===== src/rtl/gen2_pkg.sv =====
// Shared Gen2 reader-command definitions: opcodes, frame geometry, CRC constants
// and the serializer state encoding.
package gen2_pkg;

    localparam logic [3:0] CMD_QUERYREP = 4'd0;
    localparam logic [3:0] CMD_ACK      = 4'd1;
    localparam logic [3:0] CMD_QUERY    = 4'd2;
    localparam logic [3:0] CMD_QUERYADJ = 4'd3;
    localparam logic [3:0] CMD_NACK     = 4'd5;
    localparam logic [3:0] CMD_REQRN    = 4'd6;
    localparam logic [3:0] CMD_READ     = 4'd7;

    localparam logic [4:0]  CRC5_PRESET   = 5'b01001;
    localparam logic [4:0]  CRC5_POLY     = 5'b01001;
    localparam logic [15:0] CRC16_PRESET  = 16'hFFFF;
    localparam logic [15:0] CRC16_POLY    = 16'h1021;
    localparam logic [15:0] CRC16_RESIDUE = 16'h1D0F;

    typedef enum logic [1:0] {CRC_NONE, CRC_5, CRC_16} crc_kind_t;

    typedef enum logic [2:0] {S_IDLE, S_BODY, S_CRC5, S_CRC16, S_FINISH} tx_state_t;

    function automatic logic cmd_valid(input logic [3:0] cmd);
        case (cmd)
            CMD_QUERYREP, CMD_ACK, CMD_QUERY, CMD_QUERYADJ,
            CMD_NACK, CMD_REQRN, CMD_READ: return 1'b1;
            default:                       return 1'b0;
        endcase
    endfunction

    // Body length excludes any trailing CRC bits.
    function automatic logic [5:0] cmd_body_len(input logic [3:0] cmd);
        case (cmd)
            CMD_QUERYREP: return 6'd4;
            CMD_ACK:      return 6'd18;
            CMD_QUERY:    return 6'd17;
            CMD_QUERYADJ: return 6'd9;
            CMD_NACK:     return 6'd8;
            CMD_REQRN:    return 6'd24;
            CMD_READ:     return 6'd42;
            default:      return 6'd0;
        endcase
    endfunction

    function automatic crc_kind_t cmd_crc_kind(input logic [3:0] cmd);
        case (cmd)
            CMD_QUERY:           return CRC_5;
            CMD_REQRN, CMD_READ: return CRC_16;
            default:             return CRC_NONE;
        endcase
    endfunction

endpackage


===== src/rtl/gen2_crc_gen.sv =====
// Serial CRC5/CRC16 generator; both registers advance together on every enabled bit.
module gen2_crc_gen
    import gen2_pkg::*;
(
    input  logic        clk,
    input  logic        reset_n,
    input  logic        preset,
    input  logic        enable,
    input  logic        din,
    output logic [4:0]  crc5,
    output logic [15:0] crc16,
    output logic [4:0]  crc5_next,
    output logic [15:0] crc16_next
);

    always_comb begin
        crc5_next  = {crc5[3:0], 1'b0} ^ ((din ^ crc5[4]) ? CRC5_POLY : 5'd0);
        crc16_next = {crc16[14:0], 1'b0} ^ ((din ^ crc16[15]) ? CRC16_POLY : 16'd0);
    end

    always_ff @(posedge clk or negedge reset_n) begin
        if (!reset_n) begin
            crc5  <= CRC5_PRESET;
            crc16 <= CRC16_PRESET;
        end else if (preset) begin
            crc5  <= CRC5_PRESET;
            crc16 <= CRC16_PRESET;
        end else if (enable) begin
            crc5  <= crc5_next;
            crc16 <= crc16_next;
        end
    end

endmodule


===== src/rtl/gen2_cmd_tx.sv =====
// Gen2 reader command serializer: latches a command frame, appends its CRC and
// shifts it out MSB first, one bit per bit_en strobe.
module gen2_cmd_tx
    import gen2_pkg::*;
(
    input  logic        clk,
    input  logic        reset_n,
    input  logic        start,
    input  logic [3:0]  cmd_sel,
    input  logic        dr,
    input  logic        trext,
    input  logic        target,
    input  logic [1:0]  m,
    input  logic [1:0]  sel,
    input  logic [1:0]  session,
    input  logic [3:0]  q,
    input  logic [2:0]  updn,
    input  logic [15:0] rn16,
    input  logic [1:0]  membank,
    input  logic [7:0]  wordptr,
    input  logic [7:0]  wordcount,
    input  logic        bit_en,
    output logic        bitout,
    output logic        bit_valid,
    output logic        preamble,
    output logic        busy,
    output logic        done,
    output logic        cmd_err
);

    tx_state_t   state, state_next;
    crc_kind_t   kind;
    logic [63:0] frame;
    logic [63:0] shreg;
    logic [5:0]  remain;
    logic [3:0]  crc_cnt;
    logic        bit_q, is_query, err_q;
    logic        accept, body_step, crc_step, last_crc;
    logic [4:0]  crc5, crc5_next;
    logic [15:0] crc16, crc16_next;

    assign accept    = (state == S_IDLE) && start && cmd_valid(cmd_sel);
    assign body_step = (state == S_BODY) && bit_en;
    assign crc_step  = ((state == S_CRC5) || (state == S_CRC16)) && bit_en;
    assign last_crc  = ((state == S_CRC5) && (crc_cnt == 4'd4)) ||
                       ((state == S_CRC16) && (crc_cnt == 4'd15));

    gen2_crc_gen u_crc (
        .clk        (clk),
        .reset_n    (reset_n),
        .preset     (accept),
        .enable     (body_step),
        .din        (shreg[63]),
        .crc5       (crc5),
        .crc16      (crc16),
        .crc5_next  (crc5_next),
        .crc16_next (crc16_next)
    );

    always_comb begin
        frame = '0;
        case (cmd_sel)
            CMD_QUERYREP: frame = {2'b00, session, 60'd0};
            CMD_ACK:      frame = {2'b01, rn16, 46'd0};
            CMD_QUERY:    frame = {4'b1000, dr, m, trext, sel, session, target, q, 47'd0};
            CMD_QUERYADJ: frame = {4'b1001, session, updn, 55'd0};
            CMD_NACK:     frame = {8'b11000000, 56'd0};
            CMD_REQRN:    frame = {8'b11000001, rn16, 40'd0};
            CMD_READ:     frame = {8'b11000010, membank, wordptr, wordcount, rn16, 22'd0};
            default:      frame = '0;
        endcase
    end

    always_ff @(posedge clk or negedge reset_n) begin
        if (!reset_n) state <= S_IDLE;
        else          state <= state_next;
    end

    always_comb begin
        state_next = state;
        case (state)
            S_IDLE:  if (accept) state_next = S_BODY;
            S_BODY: begin
                if (bit_en && remain == 6'd1) begin
                    case (kind)
                        CRC_5:   state_next = S_CRC5;
                        CRC_16:  state_next = S_CRC16;
                        default: state_next = S_FINISH;
                    endcase
                end
            end
            S_CRC5, S_CRC16: if (bit_en && last_crc) state_next = S_FINISH;
            S_FINISH: state_next = S_IDLE;
            default:  state_next = S_IDLE;
        endcase
    end

    // The next bit is registered one edge ahead so the body-to-CRC handoff uses
    // the CRC value that already includes the last body bit.
    always_ff @(posedge clk or negedge reset_n) begin
        if (!reset_n) begin
            shreg    <= '0;
            remain   <= '0;
            crc_cnt  <= '0;
            kind     <= CRC_NONE;
            bit_q    <= 1'b0;
            is_query <= 1'b0;
            err_q    <= 1'b0;
        end else begin
            err_q <= (state == S_IDLE) && start && !cmd_valid(cmd_sel);
            if (accept) begin
                shreg    <= frame;
                remain   <= cmd_body_len(cmd_sel);
                kind     <= cmd_crc_kind(cmd_sel);
                is_query <= (cmd_sel == CMD_QUERY);
                crc_cnt  <= '0;
                bit_q    <= frame[63];
            end else if (body_step) begin
                shreg  <= {shreg[62:0], 1'b0};
                remain <= remain - 6'd1;
                if (remain == 6'd1) begin
                    case (kind)
                        CRC_5:   bit_q <= crc5_next[4];
                        CRC_16:  bit_q <= ~crc16_next[15];
                        default: bit_q <= 1'b0;
                    endcase
                end else begin
                    bit_q <= shreg[62];
                end
            end else if (crc_step) begin
                crc_cnt <= crc_cnt + 4'd1;
                if (last_crc)              bit_q <= 1'b0;
                else if (state == S_CRC5)  bit_q <= crc5[3'd3 - crc_cnt[2:0]];
                else                       bit_q <= ~crc16[4'd14 - crc_cnt];
            end
        end
    end

    assign bitout    = bit_q;
    assign busy      = (state == S_BODY) || (state == S_CRC5) || (state == S_CRC16);
    assign bit_valid = busy;
    assign preamble  = is_query && busy;
    assign done      = (state == S_FINISH);
    assign cmd_err   = err_q;

endmodule


===== config.mk =====
export PLATFORM = asap7
export DESIGN_NAME = gen2_cmd_tx
export DESIGN_NICKNAME = d
export VERILOG_FILES = /design/src/rtl/gen2_pkg.sv /design/src/rtl/gen2_crc_gen.sv /design/src/rtl/gen2_cmd_tx.sv
export SDC_FILE = /design/constraint.sdc
export NUM_CORES = 1
export LEC_CHECK = 0
export BUFFER_PORTS_ARGS = -buffer_cell BUFx2_ASAP7_75t_R
export CAP_MARGIN = 25
export CELL_PAD_IN_SITES_DETAIL_PLACEMENT = 0
export CELL_PAD_IN_SITES_GLOBAL_PLACEMENT = 2
export CORE_UTILIZATION = 30
export CORNER = BC
export DETAILED_ROUTE_END_ITERATION = 10
export PLACE_DENSITY = 0.61
export RECOVER_POWER = 25
export SLEW_MARGIN = 5
export SYNTH_ARGS = -nofsm -noshare
export SYNTH_HDL_FRONTEND = slang
export SYNTH_SLANG_ARGS = --single-unit

===== constraint.sdc =====
# times in ps, capacitances in fF
create_clock -name clk -period 310 [get_ports clk]
set_input_delay 77.5 -clock clk [delete_from_list [all_inputs] [get_ports clk]]
set_output_delay 77.5 -clock clk [all_outputs]
set_load 2 [all_outputs]

Yosys cells after proc, flatten, opt, wreduce, memory -nomap -nowiden

Index checks and enable logic that the tools add are counted.
Widths: inputs -> output; s select.

Register bits: 103
Word-level logic and storage cells: 99
Output and inout bits: 6
Input bits: 58

Eq/ne operators: 19
Add/sub/neg operators: 4
Magnitude comparators: 2
Bitwise logic cells: 6
Mux-type cells: 33
Reduce and logical (&&, ||, !) cells: 25

Operators by type and width:

| operator            | number |
|---|---|
| $pmux 64 s7         | 1 |
| $mux 64             | 2 |
| $pmux 6 s7          | 1 |
| $mux 16             | 2 |
| $eq 4x3->1 const B  | 4 |
| $mux 4              | 4 |
| $xor 16x16->16      | 1 |
| $mux 13             | 1 |
| $mux 6              | 2 |
| $logic_and 1x1->1   | 10 |
| $mux 5              | 2 |
| $mux 1              | 9 |
| $mux 3              | 3 |
| $pmux 3 s3          | 1 |
| $eq 4x2->1 const B  | 2 |
| $reduce_or 7->1     | 1 |
| $eq 3x2->1 const B  | 2 |
| $eq 6x1->1 const B  | 1 |
| $ne 2x2->1 const B  | 3 |
| $pmux 3 s2          | 1 |
| $sub 6x1->6 const B | 1 |
| $lt 4x5->1 const B  | 1 |
| $xor 5x5->5         | 1 |
| $add 4x1->4 const B | 1 |
| 25 further kinds    | 32 |

Depth between registers and ports, before layout

Gate-level depths: netlist of the first run.

Word-level depth: 9
Mapped depth: 9

Cells and area by module

Synthesis of the first run repeated with hierarchy kept, for this count alone.

Cells, all modules: 535
Area total of the unflattened synthesis: 72.929 um^2

By module, submodules not included:

| module       | times used | sequential area each (um^2) | cells an instance | area each (um^2) |
|---|---|---|---|---|
| gen2_cmd_tx  | 1          | 22.366                      | 407               | 56.439 |
| gen2_crc_gen | 1          | 7.961                       | 128               | 16.490 |

Least setup slack after synthesis of the first run

OpenSTA, ideal clock, no wires.

Path type: input -> register
From: in start
To: reg shreg[35]
Data required time: 295.3 ps
Arrival: 218.7 ps
Buffers on the path: 2
Stages: 7
Setup time: 14.7 ps
Setup slack: 76.6 ps
Cell sequence: AND4x2 OA211x2 BUFx6f AND3x4 BUFx6f AO221x1 OA21x2

Word-level cells in the longest chain between the ends: 3
Elaborated cells between the ends (all ways): 4
Those cells by class: 1 x mux; 3 x reduce/logical

Ends and longest elaborated chain:

| what                                         | line               | RTL |
|---|---|---|
| start, declared                              | gen2_cmd_tx.sv:8   | `input logic start,` |
| $logic_and 1x1->1 (*) (2 in series)          | gen2_cmd_tx.sv:42  | `assign accept = (state == S_IDLE) && start && cmd_valid(cmd_sel);` |
| $mux 64 or $reduce_bool 2->1 (tied branches) | n/a                |  |
| end signal, assigned                         | gen2_cmd_tx.sv:112 | `shreg <= frame;` |
| end signal, assigned                         | gen2_cmd_tx.sv:119 | `shreg <= {shreg[62:0], 1'b0};` |
| end, declared                                | gen2_cmd_tx.sv:34  | `logic [63:0] shreg;` |

Mark *: on every way between the ends. The rest lies on a longest branch, timed or not.
A chain may end at the register's enable or synchronous reset.

Worst setup path in the final report of the first run

From: reg state[2]
To: reg u_crc.crc5[3]

Word-level cells in the longest chain between the ends: 4
Elaborated cells between the ends (all ways): 7
Those cells by class: 1 x eq/ne; 1 x mux; 5 x reduce/logical

Ends and longest elaborated chain:

| what                                        | line               | RTL |
|---|---|---|
| start, declared                             | gen2_cmd_tx.sv:31  | `tx_state_t state, state_next;` |
| start signal, assigned                      | gen2_cmd_tx.sv:76  | `else state <= state_next;` |
| $logic_not 3->1                             | gen2_cmd_tx.sv:42  |  |
| $logic_and 1x1->1 (2 in series)             | gen2_cmd_tx.sv:42  |  |
| $mux 5 or $reduce_bool 2->1 (tied branches) | n/a                |  |
| end signal, assigned                        | gen2_crc_gen.sv:29 | `crc5 <= crc5_next;` |
| end, declared                               | gen2_crc_gen.sv:10 | `output logic [4:0] crc5,` |

Several ways; a longest one is shown, not always the timed one.

==> impl_metrics.py, run 1 <==
metrics = {
    "sta": {
        "layout_min_cycle_time_ps": 268,
        "finalSetupTns_ps": 0,
        "tightestPinTransition_ps": 162,
        "rsz0062_at_grt": "false",
        "fin_skew_ps": 3.04,
        "fmax_mhz": 3730,
        "maxSlewHeadroom_pct": 49.3,
        "finalSetupViolations": 0,
        "worst_slack_ps": 42.2,
        "post-route-period-util_pct": 86.4,
        "drv_slew": 0,
        "hold_viol": 0,
    },
    "route": {
        "vias_per_cell": 7.53,
        "first_pass_iters": 4,
        "finalWirelength_mm": 1.79,
        "drc": 0,
        "wl_per_cell_microns": 2.57,
        "drt_iter0_drc": 175,
        "drtAntennaViolNets": 0,
        "vias": 5247,
    },
    "cts": {
        "cts_tree": "built",
        "cts_inserted_buffers": 9,
        "cts.sinks": 80,
        "cts_root_buf": "BUFx4",
        "clkTransAtPathRegs_ps": 21,
        "h-tree-depth": 3,
        "clk_latency_ps": 49,
        "cts_hold_buf": 0,
        "ctsResizeCount": 0,
        "clockBufferDepth": 2,
        "cts_setup_buffers": 0,
    },
    "final_layout": {
        "final_cells": 697,
        "multi_input_area_sq_um": 32.0,
        "final_nets": 641,
        "num-fill-cells": 1106,
        "drive_gt1_share_pct": 31.5,
        "syn2layout_area_growth_pct": 16.1,
        "n_antenna_cell": 0,
        "seq_area_sq_um": 30.3,
    },
    "yosys": {
        "syn_inst": 454,
        "seq_area_frac_synth_pct": 44.5,
        "async_reset_ff_share_pct": 100,
        "synth_top_flop_cell": "DFFASRHQNx1",
        "yosysUniqueCellTypes": 38,
        "yosys_warnings": 1,
        "syn_area_sq_um": 68.1,
        "synth-seq-cells": 80,
        "syn_avg_cell_area_sq_um": 0.150,
    },
    "global_routing": {
        "grt_overflow_total": 0,
        "use_m3_pct": 15.1,
        "grt_max_degree": 37,
        "grt_pass1_wl_mm": 2.70,
        "grtUsagem2_pct": 18.0,
        "grt_pass1_vias": 4749,
        "top_usage_layer": "M2",
        "global_route.usage.m4_pct": 2.23,
        "grt_usage_pct": 7.61,
    },
    "critical_path": {
        "crit_path_end_kind": "flop",
        "path_max_fanout": 19,
        "cp-start-kind": "flop",
        "crit_arrival_ps": 302,
        "cp.required_ps": 345,
        "critPathKind": "flop to flop",
        "reg2regPathDepth": 6,
    },
    "pwr": {
        "irDropWorstVdd_mv": 4.19,
        "cellLeakagePower_nw": 37.7,
        "pwr_density_cell_nw_per_um2": 22800,
    },
    "floorplan": {
        "pin_count": 64,
        "core_sq_um": 223,
        "start_util_pct": 30.5,
        "row_count": 55,
        "die_h_microns": 17.1,
        "chipWidth_microns": 17.1,
        "fp.dieArea_sq_um": 291,
    },
    "place": {
        "io_buffers": 63,
        "dp_cells": 682,
        "place_ws_ps": 24.9,
        "gp_congestion": 0.540,
        "dpl.hpwl_mm": 1.28,
    },
    "flow_run": {
        "cap_violations": 0,
    },
    "hold_path": {
        "hp-class": "input port to flop",
        "hold_depth": 2,
    },
    "run_status": {
        "status": "finished, final reports clean",
    },
}
[flip-flops by register name, summed over array words and instances, names as in the netlist]
signal       count
bitout           1
cmd_err          1
crc_cnt          4
is_query         1
kind             1
remain           6
shreg           42
state            3
u_crc.crc16     16
u_crc.crc5       5
[cell usage after synthesis, drive strengths merged (8+ instances only)]
master,n,area (sq um)
AND2,18,1.57
AND3,16,1.52
AO21,33,2.89
AO221,34,4.96
AO32,20,2.33
AOI22,24,3.50
BUF,39,3.31
DFFASRHQN,80,30.3
INV,55,2.43
NAND2,20,1.75
OA21,31,3.16
OA211,16,1.87
OR2,8,0.700
OR3,10,0.875
[final cells by class]
type                            count  area share (%)
Timing Repair Buffer               78            7.67
Clock inverter                      4           0.443
Tie cell                           80            4.43
Sequential cell                    80            38.4
Multi-Input combinational cell    279            40.4
Inverter                           55            3.08
Clock buffer                       11            1.55
Tap cell                          110            4.06
[logic make-up after synthesis]
logic type                Yosys count  share of synthesized area [%]
other                               1                         0.0643
AOI/OAI and AO/OA                 186                           33.6
and+or+nand+nor                    86                           11.7
xor gates and xnor gates            7                           1.65
buffers and inverters              94                           8.44
DFF                                80                           44.5
[power by group]
| part | leakage [nW] | switching (mW) | internal [mW] |
|---|---|---|---|
| Sequential | 9.41 | 0.140 | 0.589 |
| Combinational | 27.1 | 0.399 | 0.427 |
| Clock | 1.22 | 0.146 | 0.104 |
| Total | 37.7 | 0.684 | 1.12 |
[placed cells by master, fill, tap and decap left out, drive strengths merged]
cell	instances
BUF	89
DFFASRHQN	80
TIEHI	80
INV	59
AO221	34
AO21	33
OA21	31
AOI22	24
NAND2	20
AO32	20
AND2	18
OA211	16
AND3	16
OR3	10
OR2	8
XNOR2	6
OAI22	5
AOI21	5
NOR2	5
AOI211	4
AO222	4
AND4	4
OAI21	3
AO22	3
AND5	2
OA222	2
XOR2	1
NOR3	1
AO211	1
OR5	1
OR4	1
OA33	1
[per-layer routing]
| metal | up-vias | routed length (microns) | share of wire (%) |
|---|---|---|---|
| M3 | 271 | 881 | 49 |
| M6 | 0 | 0 | 0 |
| M2 | 3077 | 738 | 41 |
| M5 | 0 | 35 | 2.0 |
| M1 | 1861 | - | - |
| M4 | 38 | 135 | 7.5 |
| M7 | - | 0 | 0 |
[final timing paths]
kind | start | end | slack, ps
setup reg to reg | state[2] | u_crc.crc5[3] | 42
hold / removal | wordcount[5] | shreg[43] | 41
min in group asynchronous | reset_n | crc_cnt[1] | 54
setup / recovery | state[2] | u_crc.crc5[3] | 42
max in group asynchronous | reset_n | shreg[49] | 152
hold reg to reg | u_crc.crc16[7] | u_crc.crc16[8] | 42
[through the flow]
step                instance area (sq um)  power [mW]  utilization [%]  hold slack (ps)
finish                               79.1        1.80             35.5             41.1
detailed placement                   77.6        1.57             34.8             42.6
CTS                                  79.1        1.81             35.5             39.2
global route                         79.1        1.87             35.5             36.7
floorplan                            71.5        1.46                -             39.5
global placement                     77.6        1.57             34.8             41.8
[worst max-delay path, cell delays in order (launching register included)]
cell and delay, ps:
DFFASRHQNx1 62, AND4x2 42, OA211x2 39, NOR2x2 33, BUFx3 41, AO21x1 24, OAI21x1 6
Power figures use the tool's default switching activity.
==> run 2, diff against run 1 <==
--- a/config.mk
+++ b/config.mk
@@ -7,12 +7,12 @@
 export LEC_CHECK = 0
 export BUFFER_PORTS_ARGS = -buffer_cell BUFx2_ASAP7_75t_R
 export CAP_MARGIN = 25
-export CELL_PAD_IN_SITES_DETAIL_PLACEMENT = 0
-export CELL_PAD_IN_SITES_GLOBAL_PLACEMENT = 2
+export CELL_PAD_IN_SITES_DETAIL_PLACEMENT = 1
+export CELL_PAD_IN_SITES_GLOBAL_PLACEMENT = 1
 export CORE_UTILIZATION = 30
 export CORNER = BC
 export DETAILED_ROUTE_END_ITERATION = 10
-export PLACE_DENSITY = 0.61
+export PLACE_DENSITY = 0.54
 export RECOVER_POWER = 25
 export SLEW_MARGIN = 5
 export SYNTH_ARGS = -nofsm -noshare
==> impl_metrics.py, run 2 (synthesized netlist as in run 1, its figures left out) <==
metrics = {
    "run_status": {
        "status": "finished, final reports clean",
    },
    "sta": {
        "hold_viol": 0,
        "tightestPinTransition_ps": 109,
        "rsz0062_at_grt": "false",
        "whs_ps": 40.7,
        "fin_skew_ps": 3.67,
        "layout_min_cycle_time_ps": 258,
        "maxSlewHeadroom_pct": 66.0,
        "drv_slew": 0,
        "finalSetupTns_ps": 0,
        "worst_slack_ps": 52.0,
        "finalSetupViolations": 0,
        "fmax_mhz": 3880,
        "post-route-period-util_pct": 83.2,
    },
    "hold_path": {
        "hp-class": "input port to flop",
        "hold_depth": 2,
        "min_from": "wordcount[5]",
        "min_to": "shreg[43]",
    },
    "pwr": {
        "finalPower_mw": 1.82,
        "cellLeakagePower_nw": 37.8,
        "irDropWorstVdd_mv": 4.41,
        "pwr_density_cell_nw_per_um2": 22900,
    },
    "cts": {
        "clkTransAtPathRegs_ps": 21,
        "cts_inserted_buffers": 9,
        "cts_setup_buffers": 0,
        "cts.sinks": 80,
        "cts_root_buf": "BUFx4",
        "h-tree-depth": 3,
        "clockBufferDepth": 2,
        "cts_tree": "built",
        "clk_latency_ps": 49,
        "cts_hold_buf": 0,
        "ctsResizeCount": 0,
    },
    "final_layout": {
        "finalInstanceArea_sq_um": 79.3,
        "regMostFlops": "shreg",
        "final_cells": 701,
        "n_antenna_cell": 0,
        "drive_gt1_share_pct": 32.0,
        "final_util_pct": 35.6,
        "num-fill-cells": 1260,
        "layout_common_cells": "DFFASRHQNx1 (80), TIEHIx1 (80), BUFx2 (67), INVx1 (54), AO221x1 (34)",
        "multi_input_area_sq_um": 32.0,
        "final_nets": 644,
        "largest_reg_flops": 42,
        "syn2layout_area_growth_pct": 16.5,
        "seq_area_sq_um": 30.3,
        "top_regs": "shreg (42), u_crc.crc16 (16), remain (6)",
    },
    "route": {
        "vias_per_cell": 7.46,
        "drtAntennaViolNets": 0,
        "drt_iter0_drc": 123,
        "vias": 5231,
        "drc": 0,
        "first_pass_iters": 4,
        "finalWirelength_mm": 1.80,
        "wl_per_cell_microns": 2.57,
    },
    "critical_path": {
        "path_buf_inv": 1,
        "reg2regPathDepth": 6,
        "crit_arrival_ps": 292,
        "max_stage_delay_ps": 62,
        "critPathKind": "flop to flop",
        "reg2reg_slack_ps": 52,
        "rr_startpoint": "state[2]",
        "crit_path_end_kind": "flop",
        "cp_cell_sequence": "AND4x2 -> OA211x2 -> NOR2x2 -> BUFx3 -> AO21x1 -> OAI21x1",
        "rr_endpoint": "u_crc.crc5[3]",
        "cp.required_ps": 344,
        "cp-start-kind": "flop",
        "cpMaxStageDelayCell": "DFFASRHQNx1",
        "path_max_fanout": 18,
        "cp_top_family": "simple AND/OR/NAND/NOR gates",
    },
    "global_routing": {
        "grt_overflow_total": 0,
        "grt_pass1_vias": 5004,
        "grt_usage_pct": 7.72,
        "grt_max_degree": 30,
        "grt_pass1_wl_mm": 2.79,
    },
    "flow_run": {
        "cap_violations": 0,
    },
    "place": {
        "place_ws_ps": 33.3,
        "dpl.hpwl_mm": 1.31,
        "dp_cells": 685,
        "io_buffers": 63,
        "gp_congestion": 0.538,
        "placed_area_sq_um": 77.7,
    },
    "floorplan": {
        "pin_count": 64,
        "fp.dieArea_sq_um": 291,
        "row_count": 55,
        "die_h_microns": 17.1,
        "chipWidth_microns": 17.1,
        "start_util_pct": 30.5,
        "core_sq_um": 223,
    },
}
[run 2: cell count changes in the layout (fill, tap and decap cells not counted)]
cell,delta
BUFx6f,-2
INVx4,-2
BUFx2,+2
BUFx3,+3
INVx3,+2
BUFx8,+1
[run 2: metal layers]
| layer | track usage (%) | wire (microns) | up-vias |
|---|---|---|---|
| M1 | - | - | 1868 |
| M2 | 18.0 | 726 | 3050 |
| M3 | 15.7 | 902 | 282 |
| M4 | 2.89 | 151 | 31 |
| M5 | 0.993 | 21 | 0 |
| M6 | 0 | 0 | 0 |
| M7 | 0 | 0 | - |
[run 2: worst max path at each step]
stage	from	endpoint	slack, ps	cells after the start
after detailed placement	start	u_crc.crc5[3]	33	7
final	state[2]	u_crc.crc5[3]	52	6
after CTS	state[0]	preamble	52	5
after floorplan	start	shreg[35]	77	7
after global placement	start	u_crc.crc5[3]	35	7
after global routing	state[2]	u_crc.crc5[3]	43	6
[run 2: area by class of cell]
cell class                 count  share of cell area (%)
sequential                    80                    38.2
timing repair buffer          81                    7.79
inverter                      55                    3.07
tap                          110                    4.04
tie                           80                    4.41
clock buffer                  12                    1.76
multi-input combinational    279                    40.3
clock inverter                 4                   0.404
[run 2: report_power, final]
part	total, mW	leakage, nW	internal (mW)	switching, mW
logic	0.827	27.1	0.427	0.399
clock network	0.264	1.34	0.117	0.147
registers	0.726	9.41	0.589	0.138
